<file path="src/rtl/tqvp_jnms_pdm_tx.sv">
// PDM transmitter peripheral: buffers 16-bit signed PCM samples in a small FIFO
// and streams them out as a first-order sigma-delta bitstream with its own clock.
`timescale 1ns/1ps
module tqvp_jnms_pdm_tx #(
  parameter int FIFO_DEPTH = 4
) (
  input  logic        clk,
  input  logic        rst,
  input  logic [7:0]  ui_in,
  output logic [7:0]  uo_out,
  input  logic [5:0]  address,
  input  logic [31:0] data_in,
  input  logic [1:0]  data_write_n,
  input  logic [1:0]  data_read_n,
  output logic [31:0] data_out,
  output logic        data_ready,
  output logic        user_interrupt
);

  localparam int AW = $clog2(FIFO_DEPTH);

  typedef logic [15:0] sample_t;

  logic          en_q, en_d, ie_q, ie_d;
  logic [2:0]    thr_q, thr_d;
  logic [7:0]    clkdiv_q, clkdiv_d, osr_q, osr_d;
  sample_t       mem_q [FIFO_DEPTH];
  sample_t       mem_d [FIFO_DEPTH];
  logic [AW-1:0] wr_ptr_q, wr_ptr_d, rd_ptr_q, rd_ptr_d;
  logic [3:0]    level_q, level_d;
  logic          underrun_q, underrun_d, overflow_q, overflow_d;
  logic [7:0]    p_q, p_d, b_q, b_d;
  sample_t       acc_q, acc_d, cur_q, cur_d;
  logic          pdm_clk_q, pdm_clk_d, pdm_dat_q, pdm_dat_d, irq_q, irq_d;

  logic          wr_any, wr_ctrl, wr_clkdiv, wr_data, wr_status, wr_osr, flush;
  logic [7:0]    d_eff, half;
  logic          bit_event, pop_req, do_pop, do_push, fifo_empty, fifo_full;
  sample_t       head, sample;
  logic [16:0]   sum;
  logic          unused_bits;

  // Bus write decode; every register field lives in the low byte, so any width updates it
  always_comb begin
    wr_any    = (data_write_n != 2'b11);
    wr_ctrl   = wr_any && (address == 6'h00);
    wr_clkdiv = wr_any && (address == 6'h04);
    wr_data   = wr_any && (address == 6'h08);
    wr_status = wr_any && (address == 6'h0C);
    wr_osr    = wr_any && (address == 6'h10);
    flush     = wr_ctrl && data_in[1];
  end

  // Software-visible configuration registers (FLUSH is a pulse, never stored)
  always_comb begin
    en_d     = en_q;
    thr_d    = thr_q;
    ie_d     = ie_q;
    clkdiv_d = clkdiv_q;
    osr_d    = osr_q;
    if (wr_ctrl) begin
      en_d  = data_in[0];
      thr_d = data_in[4:2];
      ie_d  = data_in[5];
    end
    if (wr_clkdiv) clkdiv_d = data_in[7:0];
    if (wr_osr)    osr_d    = data_in[7:0];
  end

  // PDM timing: effective divider, half point and the bit event at the falling edge
  always_comb begin
    d_eff     = (clkdiv_q < 8'd2) ? 8'd2 : clkdiv_q;
    half      = {1'b0, d_eff[7:1]};
    bit_event = en_q && (p_q == half);
    pop_req   = bit_event && (b_q == 8'd0);
  end

  // FIFO bookkeeping: a pop on empty underruns, a push on full overflows unless a pop frees a slot
  always_comb begin
    fifo_empty = (level_q == 4'd0);
    fifo_full  = (level_q == 4'(FIFO_DEPTH));
    head       = mem_q[rd_ptr_q];
    do_pop     = pop_req && !fifo_empty;
    do_push    = wr_data && !flush && (!fifo_full || do_pop);
    mem_d      = mem_q;
    wr_ptr_d   = wr_ptr_q;
    rd_ptr_d   = rd_ptr_q;
    level_d    = level_q + 4'(do_push) - 4'(do_pop);
    underrun_d = underrun_q;
    overflow_d = overflow_q;
    if (do_push) begin
      mem_d[wr_ptr_q] = data_in[15:0];
      wr_ptr_d        = wr_ptr_q + AW'(1);
    end
    if (do_pop) rd_ptr_d = rd_ptr_q + AW'(1);
    if (flush) begin
      wr_ptr_d = '0;
      rd_ptr_d = '0;
      level_d  = 4'd0;
    end
    if (wr_status && data_in[2]) underrun_d = 1'b0;
    if (wr_status && data_in[3]) overflow_d = 1'b0;
    if (pop_req && fifo_empty) underrun_d = 1'b1;
    if (wr_data && !flush && fifo_full && !do_pop) overflow_d = 1'b1;
  end

  // Phase/bit counters and the first-order sigma-delta modulator
  always_comb begin
    p_d       = 8'd0;
    b_d       = b_q;
    acc_d     = acc_q;
    cur_d     = cur_q;
    pdm_clk_d = 1'b0;
    pdm_dat_d = pdm_dat_q;
    sample    = cur_q;
    sum       = '0;
    if (!en_q) begin
      b_d       = 8'd0;
      acc_d     = '0;
      cur_d     = '0;
      pdm_dat_d = 1'b0;
    end else begin
      p_d       = (p_q >= d_eff - 8'd1) ? 8'd0 : p_q + 8'd1;
      pdm_clk_d = (p_q < half);
      if (bit_event) begin
        b_d       = (b_q >= osr_q - 8'd1) ? 8'd0 : b_q + 8'd1;
        if (pop_req) sample = fifo_empty ? 16'h0000 : head;
        cur_d     = sample;
        sum       = {1'b0, acc_q} + {1'b0, sample ^ 16'h8000};
        pdm_dat_d = sum[16];
        acc_d     = sum[15:0];
      end
    end
  end

  // Interrupt request: FIFO running low or an underrun has happened
  always_comb begin
    irq_d = ie_q && en_q && (({1'b0, thr_q} >= level_q) || underrun_q);
  end

  // Register readback, purely a function of the address
  always_comb begin
    data_out = 32'h0;
    case (address)
      6'h00:   data_out = {26'b0, ie_q, thr_q, 1'b0, en_q};
      6'h04:   data_out = {24'b0, clkdiv_q};
      6'h08:   data_out = {16'b0, cur_q};
      6'h0C:   data_out = {24'b0, level_q, overflow_q, underrun_q, fifo_full, fifo_empty};
      6'h10:   data_out = {24'b0, osr_q};
      default: data_out = 32'h0;
    endcase
  end

  // State registers, all cleared asynchronously so the PDM outputs drop at once
  always_ff @(posedge clk or posedge rst) begin
    if (rst) begin
      en_q       <= 1'b0;
      ie_q       <= 1'b0;
      thr_q      <= '0;
      clkdiv_q   <= '0;
      osr_q      <= '0;
      for (int i = 0; i < FIFO_DEPTH; i++) mem_q[i] <= '0;
      wr_ptr_q   <= '0;
      rd_ptr_q   <= '0;
      level_q    <= '0;
      underrun_q <= 1'b0;
      overflow_q <= 1'b0;
      p_q        <= '0;
      b_q        <= '0;
      acc_q      <= '0;
      cur_q      <= '0;
      pdm_clk_q  <= 1'b0;
      pdm_dat_q  <= 1'b0;
      irq_q      <= 1'b0;
    end else begin
      en_q       <= en_d;
      ie_q       <= ie_d;
      thr_q      <= thr_d;
      clkdiv_q   <= clkdiv_d;
      osr_q      <= osr_d;
      mem_q      <= mem_d;
      wr_ptr_q   <= wr_ptr_d;
      rd_ptr_q   <= rd_ptr_d;
      level_q    <= level_d;
      underrun_q <= underrun_d;
      overflow_q <= overflow_d;
      p_q        <= p_d;
      b_q        <= b_d;
      acc_q      <= acc_d;
      cur_q      <= cur_d;
      pdm_clk_q  <= pdm_clk_d;
      pdm_dat_q  <= pdm_dat_d;
      irq_q      <= irq_d;
    end
  end

  assign uo_out         = {5'b0, pdm_dat_q, pdm_clk_q, 1'b0};
  assign data_ready     = 1'b1;
  assign user_interrupt = irq_q;
  assign unused_bits    = &{1'b0, ui_in, data_read_n, data_in[31:16]};

endmodule

</file>
<file path="config.mk">
export PLATFORM = asap7
export DESIGN_NAME = tqvp_jnms_pdm_tx
export DESIGN_NICKNAME = d
export VERILOG_FILES = /design/src/rtl/tqvp_jnms_pdm_tx.sv
export SDC_FILE = /design/constraint.sdc
export NUM_CORES = 1
export LEC_CHECK = 0
export ABC_AREA = 1
export BUFFER_PORTS_ARGS = -buffer_cell BUFx3_ASAP7_75t_R
export CORE_MARGIN = 1.5
export CORE_UTILIZATION = 55
export CORNER = BC
export CTS_CLUSTER_SIZE = 20
export DETAILED_ROUTE_END_ITERATION = 8
export PLACE_DENSITY = 0.78
export SLEW_MARGIN = 20
export SYNTH_ARGS = -nofsm -noshare
export SYNTH_HDL_FRONTEND = slang
export SYNTH_SLANG_ARGS = --single-unit
</file>
<file path="constraint.sdc">
# times in ps, capacitances in fF
create_clock -name clk -period 530 [get_ports clk]
set_clock_uncertainty 20 [all_clocks]
set_input_delay 159 -clock clk [delete_from_list [all_inputs] [get_ports clk]]
set_output_delay 159 -clock clk [all_outputs]
set_load 5 [all_outputs]
</file>
==> metrics.md, run 1 <==
| Metric | Value |
|---|---|
| Post-CTS sizing | `0` |
| Worst hold path cell count | `1` |
| TritonCTS clock tree | `built` |
| Reg2reg setup slack | `61 ps` |
| Relative slew margins | `0.502` |
| Detailed Route WL | `3040 microns` |
| Post-CTS Setup Inserts | `0` |
| DR WL/cell | `2.05 microns` |
| Worst R2R Path Depth | `16` |
| Clk buf depth | `2` |
| Net Sw Power | `515 uW` |
| FILL cells | `1458` |
| Highest metal used | `M5` |
| Crit path cell chain | `BUFx3, OR3x1, INVx1, AND4x1, AO32x1, AO221x1, BUFx3` |
| Cells taking the most area after synthesis | `DFFASRHQNx1 37%, NOR2x1 8.0%, AO21x1 7.9%` |
| CP required | `351 ps` |
| Wire length on M2 | `1090 microns` |
| CTS H-tree lvls | `4` |
| Placeable Area | `268 sq um` |
| Initial Util | `0.563` |
| TNS Setup | `0 ps` |
| Max FO, Critical Path | `9` |
| Yosys warns | `1` |
| Top-level I/O count | `94` |
| CTS clk-pin slew, worst paths | `12 ps` |
| Pleak | `0.0917 uW` |
| Critical Path Sink Type | `primary output` |
| Row cnt | `60` |
| All-Layer GR Usage | `0.0969` |
| Setup crit start kind | `input port` |
| Cts hold-fix bufs | `0` |
| Vias in the first global route | `9569` |
| Inserted Diodes | `0` |
| Max Cap Viol | `0` |
| Die X | `19.5 microns` |
| Root buffer cell | `BUFx4` |
| CTS sink cnt | `146` |
| Top cell by count, worst path | `BUFx3` |
| Worst path max stage delay | `43 ps` |
| Later-pin clock latency in the skew report | `65 ps` |
| Die area | `382 sq um` |
| Hold/Removal Path Class | `reg2reg` |
| Clock Power Share | `0.310` |
| First-pass GRT wire length | `4840 microns` |
| Yosys top cell area share | `0.367` |
| Final Wtd Congestion | `0.554` |
| Fmax | `2.01 GHz` |
| P_int | `804 uW` |
| Yosys reg bits | `146` |
| Worst-margin pin slew | `159 ps` |
| Final ANT Viol Nets | `0` |
| Area delta synth->final | `11.1%` |
| Slowest-stage cell, CP | `AND4x1` |
| Fin crit share | `0.938` |
| Grt total ovfl | `0` |
| Mapped Avg Cell Area | `0.129 sq um` |
| Crit path DAT | `318 ps` |
| Crit path time final | `497 ps` |
| RSZ-0062 raised after global routing | `no` |
| Drt initial violations | `223` |
| # port buffers | `44` |
| Sw frac | `0.390` |
| Share of cells above drive strength 1 | `0.173` |
| Sequential Power Share | `0.339` |
| PD cells | `7880 mW/mm^2` |
| Synth Cell Area | `151 sq um` |
| Status | `complete, no violations` |
| Largest net degree at the start of global routing | `59` |
| Endpoints failing setup | `0` |
| DP HPWL | `2260 microns` |
| Num CTS Buffers | `17` |
| M3 WL | `1570 microns` |
| Slew Limit Fails | `0` |
| Endpoints failing hold | `0` |
| DR WL M4 | `309 microns` |
| Power share of the combinational group | `0.351` |
| CP Class | `in2out` |
| DRT Pass-1 Iters | `4` |
| Mapped Cells | `1172` |
| Post-synth top area cell | `DFFASRHQNx1` |
| Die extent in y | `19.5 microns` |
| Avg Vias per Cell | `7.14` |
| Cell area after layout | `167 sq um` |
| Nets@finish | `1403` |
| Post-DP Area | `161 sq um` |
| Post-synthesis sequential area ratio | `0.367` |
| # DRC | `0` |
| VDD IR max | `3.82 mV` |
| Vias | `10600` |
| Yosys cell types | `39` |
## power by group through the flow
| stage | clock network, uW | registers, uW | logic [uW] |
|---|---|---|---|
| CTS | 411 | 448 | 464 |
| floorplan | 0 | 446 | 416 |
| global placement | 0 | 454 | 458 |
| detailed placement | 0 | 455 | 462 |
| finish | 409 | 447 | 464 |
| global route | 425 | 451 | 485 |
## path summary, 6_finish.rpt
kind | startpoint | end
worst max-delay path | address[3] | data_out[1]
worst min-delay path | underrun_q | underrun_q
worst max register to register | clkdiv_q[4] | acc_q[14]
worst min register to register | underrun_q | underrun_q
max in group asynchronous | rst | cur_q[5]
min in group asynchronous | rst | cur_q[13]
## per-stage QoR
stage,setup WS (ps),hold WS [ps],total power [uW],util,cells
after floorplan,64.2,18.0,862,-,1339
after global placement,36.0,19.9,912,0.603,1450
after detailed placement,35.6,19.1,917,0.603,1450
after CTS,35.3,19.9,1320,0.625,1482
after global routing,28.6,21.2,1360,0.625,1482
final,32.8,20.4,1320,0.625,1482
## per-layer routing
| metal | vias up | global-route usage |
|---|---|---|
| M1 | 4000 | - |
| M2 | 5893 | 0.229 |
| M3 | 611 | 0.203 |
| M4 | 74 | 0.0183 |
| M5 | 0 | 0.0206 |
| M6 | 0 | 0 |
| M7 | - | 0 |
## layout make-up
cell class / count / area [sq um] / area share
Timing Repair Buffer: 63 / 5.63 / 0.0336
Clock inverter: 12 / 1.97 / 0.0118
Tap cell: 120 / 3.50 / 0.0209
Inverter: 154 / 6.82 / 0.0408
Multi-Input combinational cell: 798 / 82.8 / 0.495
Sequential cell: 146 / 55.3 / 0.331
Clock buffer: 20 / 3.95 / 0.0236
Tie cell: 169 / 7.39 / 0.0442
## kinds of logic (layout without fill, tap and decap cells)
logic type,Yosys count,in the layout,synth area share
simple gates,382,382,0.241
fa+ha+maj,6,6,0.00619
buf+inv,226,249,0.0824
compound gates,378,378,0.268
xor+xnor,32,32,0.0342
flops,146,146,0.367
other cells,2,169,0.000581
## layout by cell type (no fill, tap or decap), drive strengths merged, types with 49 or more instances in the layout
master,n
TIEHI,147
NOR2,141
AOI21,58
DFFASRHQN,146
BUF,83
NAND2,136
INV,162
OAI21,94
AO21,136
OA21,49
## critical path, delay by kind of cell
kind	cells	cell delay, ps
AND/OR/NAND/NOR	2	67
buffers and inverters	3	51
AO/OA/AOI/OAI	2	38
## cells in the mapped netlist, drive strengths merged
cell       instances
NOR3              12
AOI22              3
XOR2              27
FA                 2
NOR2             141
AND2              35
NAND2            136
OAI21             94
OA22               1
OAI22              6
DFFASRHQN        146
AO32              10
AO22               2
TIELO              1
BUF               72
OR3                4
AO21             136
TIEHI              1
OR2                2
NAND3             18
OA211              3
AOI21             58
AO221             12
AOI221             1
AND4               4
MAJ                4
AND3              28
AND5               2
INV              154
OA21              49
AOI211             3
XNOR2              5
## state kept, by name (all words and copies together), names as in the netlist
| name | count |
|---|---|
| level_q | 4 |
| pdm_dat_q | 1 |
| overflow_q | 1 |
| mem_q | 64 |
| pdm_clk_q | 1 |
| user_interrupt | 1 |
| p_q | 8 |
| en_q | 1 |
| b_q | 8 |
| wr_ptr_q | 2 |
| acc_q | 16 |
| clkdiv_q | 8 |
| thr_q | 3 |
| rd_ptr_q | 2 |
| cur_q | 16 |
| osr_q | 8 |
| underrun_q | 1 |
| ie_q | 1 |
Power figures use the tool's default switching activity.
==> inputs of run 2 (changes only) <==
--- a/config.mk
+++ b/config.mk
@@ -12,7 +12,7 @@
 export CORNER = BC
 export CTS_CLUSTER_SIZE = 20
 export DETAILED_ROUTE_END_ITERATION = 8
-export PLACE_DENSITY = 0.78
+export PLACE_DENSITY = 0.8
 export SLEW_MARGIN = 20
 export SYNTH_ARGS = -nofsm -noshare
 export SYNTH_HDL_FRONTEND = slang
==> metrics.md, run 2 (synthesis results as in run 1) <==
| Metric | Value |
|---|---|
| Inserted Diodes | `0` |
| Slowest-stage cell, CP | `AND4x1` |
| Relative slew margins | `0.488` |
| Fmax | `2.02 GHz` |
| Sequential Power Share | `0.338` |
| Endpoints failing setup | `0` |
| Slew Limit Fails | `0` |
| Top cell by count, worst path | `BUFx3` |
| Critical Path Sink Type | `primary output` |
| DR WL/cell | `2.09 microns` |
| Net Sw Power | `527 uW` |
| Vias in the first global route | `9616` |
| Clock Power Share | `0.311` |
| Reg2reg setup slack | `45 ps` |
| Initial Util | `0.563` |
| Die area | `382 sq um` |
| Commonest non-fill, non-tap cell in the layout | `INVx1` |
| Endpoints failing hold | `0` |
| Root buffer cell | `BUFx4` |
| Largest Register | `mem_q` |
| Placeable Area | `268 sq um` |
| Row cnt | `60` |
| M3 WL | `1570 microns` |
| Setup crit start kind | `input port` |
| Fin crit share | `0.932` |
| P_int | `801 uW` |
| Worst-margin pin slew | `164 ps` |
| Placement Setup Slack | `37.2 ps` |
| Pleak | `0.0914 uW` |
| Sw frac | `0.397` |
| Power share of the combinational group | `0.351` |
| Crit path time final | `494 ps` |
| Wire length on M2 | `1090 microns` |
| # port buffers | `44` |
| Buf/Inv on CP | `3` |
| DP HPWL | `2290 microns` |
| Later-pin clock latency in the skew report | `66 ps` |
| CTS clk-pin slew, worst paths | `12 ps` |
| Top delay family on crit path | `simple AND/OR/NAND/NOR gates` |
| Max Cap Viol | `0` |
| RSZ-0062 raised after global routing | `no` |
| Setup ws final | `35.9 ps` |
| R2r startpoint | `clkdiv_q[4]` |
| All-Layer GR Usage | `0.0982` |
| Clk buf depth | `2` |
| Max FO, Critical Path | `9` |
| Worst hold path cell count | `1` |
| First-pass GRT wire length | `4920 microns` |
| Largest net degree at the start of global routing | `73` |
| Final core occ | `0.626` |
| Nets@finish | `1400` |
| Worst R2R Path Depth | `16` |
| Drt initial violations | `281` |
| PD cells | `7920 mW/mm^2` |
| Detailed Route WL | `3090 microns` |
| Crit path DAT | `315 ps` |
| CTS sink cnt | `146` |
| Highest metal used | `M5` |
| TritonCTS clock tree | `built` |
| Status | `complete, no violations` |
| Vias | `10600` |
| Cts hold-fix bufs | `0` |
| Final Wtd Congestion | `0.596` |
| Worst Hold End | `underrun_q` |
| Top-level I/O count | `94` |
| Num CTS Buffers | `17` |
| DR WL M4 | `362 microns` |
| Final ANT Viol Nets | `0` |
| VDD IR max | `3.43 mV` |
| Area delta synth->final | `11.3%` |
| CTS H-tree lvls | `4` |
| Biggest regs | `mem_q (64), acc_q (16), cur_q (16)` |
| Worst path max stage delay | `42 ps` |
| Share of cells above drive strength 1 | `0.171` |
| Max reg flops | `64` |
| Avg Vias per Cell | `7.17` |
| Die extent in y | `19.5 microns` |
| CP Class | `in2out` |
| Crit path cell chain | `BUFx3, OR3x1, INVx1, AND4x1, AO32x1, AO221x1, BUFx3` |
| Hold/Removal Path Class | `reg2reg` |
| CP required | `351 ps` |
| # DRC | `0` |
| Reg2Reg Capture Point | `acc_q[14]` |
| DRT Pass-1 Iters | `4` |
| Die X | `19.5 microns` |
| Min-delay src | `underrun_q` |
| TNS Setup | `0 ps` |
| Post-CTS sizing | `0` |
| Grt total ovfl | `0` |
| Most frequent cells in the layout | `149 x INVx1, 147 x TIEHIx1, 146 x DFFASRHQNx1` |
| Post-CTS Setup Inserts | `0` |
==> run 2: cell types whose count changed in the layout (fill, tap and decap cells not counted), sizes merged <==
cell / before / now
BUF: 83 / 79
CKINVDC: 4 / 6
INV: 162 / 161
==> run 2: how the worst max path moves through the flow <==
| stage | slack (ps) | startpoint | to | cells after the start |
|---|---|---|---|---|
| 3_5_place_dp | 37 | address[3] | data_out[1] | 7 |
| 6_report | 36 | address[3] | data_out[1] | 7 |
| 5_1_grt | 32 | address[3] | data_out[1] | 7 |
| 3_3_place_gp | 37 | address[3] | data_out[1] | 7 |
| 4_1_cts | 37 | address[3] | data_out[1] | 7 |
| 2_1_floorplan | 64 | address[3] | data_out[1] | 5 |
==> run 2: area by class of cell <==
type                    instances  area (sq um)
clock inverters                13          2.60
clock buffers                  19          3.78
tie cells                     169          7.39
fillers                      1426           100
flip-flops and latches        146          55.3
well taps                     120          3.50
inverters                     154          6.82
multi-input cells             798          82.8
repair buffers                 60          5.37
==> run 2: worst register-to-register path: stages, from the launching register on <==
cell and delay [ps]:
DFFASRHQNx1 70, NAND2x2 23, NOR2x2 14, AOI21x1 28, XOR2x1 26, NOR2x2 31
NAND2x2 55, NAND2x1 31, NAND2x1 26, FAx1 34, AOI21x1 19, OAI21x1 21
OAI21x1 26, NAND2x1 11, NAND2x1 14, OAI21x1 10, OAI21x1 11
==> run 2: power groups by stage <==
| stage | clock network [uW] | logic (uW) | registers [uW] |
|---|---|---|---|
| final | 413 | 465 | 449 |
| after global routing | 426 | 485 | 452 |
| after CTS | 413 | 464 | 448 |
| after detailed placement | 0 | 463 | 456 |
| after global placement | 0 | 458 | 455 |
| after floorplan | 0 | 416 | 446 |
==> run 2: routing by layer <==
| layer | vias to the layer above | global-route usage |
|---|---|---|
| M7 | - | 0 |
| M6 | 0 | 0 |
| M5 | 0 | 0.0218 |
| M4 | 73 | 0.0218 |
| M3 | 719 | 0.205 |
| M2 | 5813 | 0.230 |
| M1 | 3995 | - |
==> run 2: per-stage QoR <==
| step | power (uW) | instances | instance area (sq um) | hold slack [ps] |
|---|---|---|---|---|
| 2_1_floorplan | 862 | 1339 | 158 | 18.0 |
| 3_3_place_gp | 913 | 1447 | 161 | 19.8 |
| 3_5_place_dp | 919 | 1447 | 161 | 20.5 |
| 4_1_cts | 1330 | 1479 | 168 | 20.9 |
| 5_1_grt | 1360 | 1479 | 168 | 22.8 |
| 6_report | 1330 | 1479 | 168 | 21.7 |
==> inputs of run 3 (changes only) <==
==> constraint.sdc (replaced) <==
# times in ps, capacitances in fF
create_clock -name clk -period 640 [get_ports clk]
set_clock_uncertainty 20 [all_clocks]
set_input_delay 192 -clock clk [delete_from_list [all_inputs] [get_ports clk]]
set_output_delay 192 -clock clk [all_outputs]
set_load 5 [all_outputs]
==> metrics.md, run 3 (synthesis results as in run 1) <==
| Metric | Value |
|---|---|
| Status | `complete, no violations` |
| Max FO, Critical Path | `9` |
| Power share of the combinational group | `0.351` |
| Nets@finish | `1398` |
| Inserted Diodes | `0` |
| Fmax | `1.78 GHz` |
| Placement Setup Slack | `79.5 ps` |
| Share of cells above drive strength 1 | `0.170` |
| Sw frac | `0.385` |
| DR WL/cell | `2.08 microns` |
| P_int | `675 uW` |
| Die area | `382 sq um` |
| Top-level I/O count | `94` |
| RSZ-0062 raised after global routing | `no` |
| Slew Limit Fails | `0` |
| DR WL M4 | `345 microns` |
| Avg Vias per Cell | `7.20` |
| CTS clk-pin slew, worst paths | `13 ps` |
| Vias | `10600` |
| Post-CTS sizing | `0` |
| Later-pin clock latency in the skew report | `69 ps` |
| Post-CTS Setup Inserts | `0` |
| Grt total ovfl | `0` |
| FILL cells | `1432` |
| Most frequent cells in the layout | `149 x INVx1, 147 x TIEHIx1, 146 x DFFASRHQNx1` |
| M3 WL | `1570 microns` |
| Clock Power Share | `0.311` |
| Slowest-stage cell, CP | `AND4x1` |
| Largest Register | `mem_q` |
| Num CTS Buffers | `17` |
| All-Layer GR Usage | `0.0977` |
| Endpoints failing setup | `0` |
| Fin crit share | `0.879` |
| # port buffers | `44` |
| Area delta synth->final | `10.8%` |
| Commonest non-fill, non-tap cell in the layout | `INVx1` |
| Critical Path Sink Type | `primary output` |
| CP required | `428 ps` |
| First-pass GRT wire length | `4890 microns` |
| Crit path DAT | `351 ps` |
| Wire length on M2 | `1070 microns` |
| Top cell by count, worst path | `BUFx3` |
| Vias in the first global route | `9737` |
| DP HPWL | `2230 microns` |
| CTS H-tree lvls | `4` |
| Drt initial violations | `269` |
| Highest metal used | `M5` |
| DRT Pass-1 Iters | `4` |
| Relative slew margins | `0.391` |
| Placeable Area | `268 sq um` |
| Endpoints failing hold | `0` |
| Setup crit start kind | `input port` |
| Final Wtd Congestion | `0.563` |
| Max reg flops | `64` |
| Initial Util | `0.563` |
| Root buffer cell | `BUFx4` |
| Net Sw Power | `422 uW` |
| Hold/Removal Path Class | `reg2reg` |
| Crit path time final | `563 ps` |
| CP Class | `in2out` |
| Die X | `19.5 microns` |
| Die extent in y | `19.5 microns` |
| Setup ws final | `77.4 ps` |
| Final ANT Viol Nets | `0` |
| Largest net degree at the start of global routing | `87` |
| Pwr Total | `1100 uW` |
| Max Cap Viol | `0` |
| PD cells | `6580 mW/mm^2` |
| Sequential Power Share | `0.338` |
| Detailed Route WL | `3060 microns` |
| Cts hold-fix bufs | `0` |
| # DRC | `0` |
| Clk buf depth | `2` |
| Hold slack | `20.7 ps` |
| TNS Setup | `0 ps` |
| Worst-margin pin slew | `195 ps` |
| VDD IR max | `3.01 mV` |
| Crit path cell chain | `BUFx3, OR3x1, INVx1, AND4x1, AO32x1, AO221x1, BUFx3` |
| Row cnt | `60` |
| CTS sink cnt | `146` |
| TritonCTS clock tree | `built` |
| Worst path max stage delay | `43 ps` |
| Pleak | `0.0914 uW` |
| Biggest regs | `mem_q (64), acc_q (16), cur_q (16)` |
## run 3: changes by cell type in the layout (fill, tap and decap cells not counted), sizes merged
cell	previous run	this run
CKINVDC	6	2
BUF	79	80
## run 3: path summary, 6_finish.rpt
kind	from	end	slack (ps)	cells after the start
min reg2reg	underrun_q	underrun_q	21	1
max in group asynchronous	rst	mem_q[16]	337	5
max reg2reg	clkdiv_q[4]	acc_q[14]	122	16
min	underrun_q	underrun_q	21	1
min in group asynchronous	rst	cur_q[13]	114	2
max	address[3]	data_out[1]	77	7
## run 3: through the flow
step / instance area [sq um] / instances / utilization
6_report: 167 / 1476 / 0.624
2_1_floorplan: 158 / 1339 / -
3_3_place_gp: 161 / 1443 / 0.601
5_1_grt: 167 / 1476 / 0.624
4_1_cts: 166 / 1474 / 0.621
3_5_place_dp: 161 / 1443 / 0.601
## run 3: cell type report
cell class	instances	area, sq um	share of cell area
flip-flops and latches	146	55.3	0.332
tie cells	169	7.39	0.0443
clock inverters	9	1.25	0.00751
well taps	120	3.50	0.0210
repair buffers	58	5.60	0.0335
clock buffers	22	4.21	0.0252
multi-input cells	798	82.8	0.496
inverters	154	6.82	0.0409
## run 3: per-layer routing
metal,GRT usage,vias to the layer above
M7,0,-
M2,0.229,5901
M3,0.206,649
M4,0.0189,83
M6,0,0
M5,0.0204,0
M1,-,3990
## run 3: power by group through the flow
stage	Combinational, uW	Clock, uW	Sequential (uW)
finish	386	341	371
global route	402	352	374
CTS	383	342	372
detailed placement	382	0	377
global placement	379	0	377
floorplan	344	0	369
## run 3: worst max-delay path: cells and delay by family
family | cells | cell delay, ps
simple gates | 2 | 67
compound gates | 2 | 38
buf+inv | 3 | 52
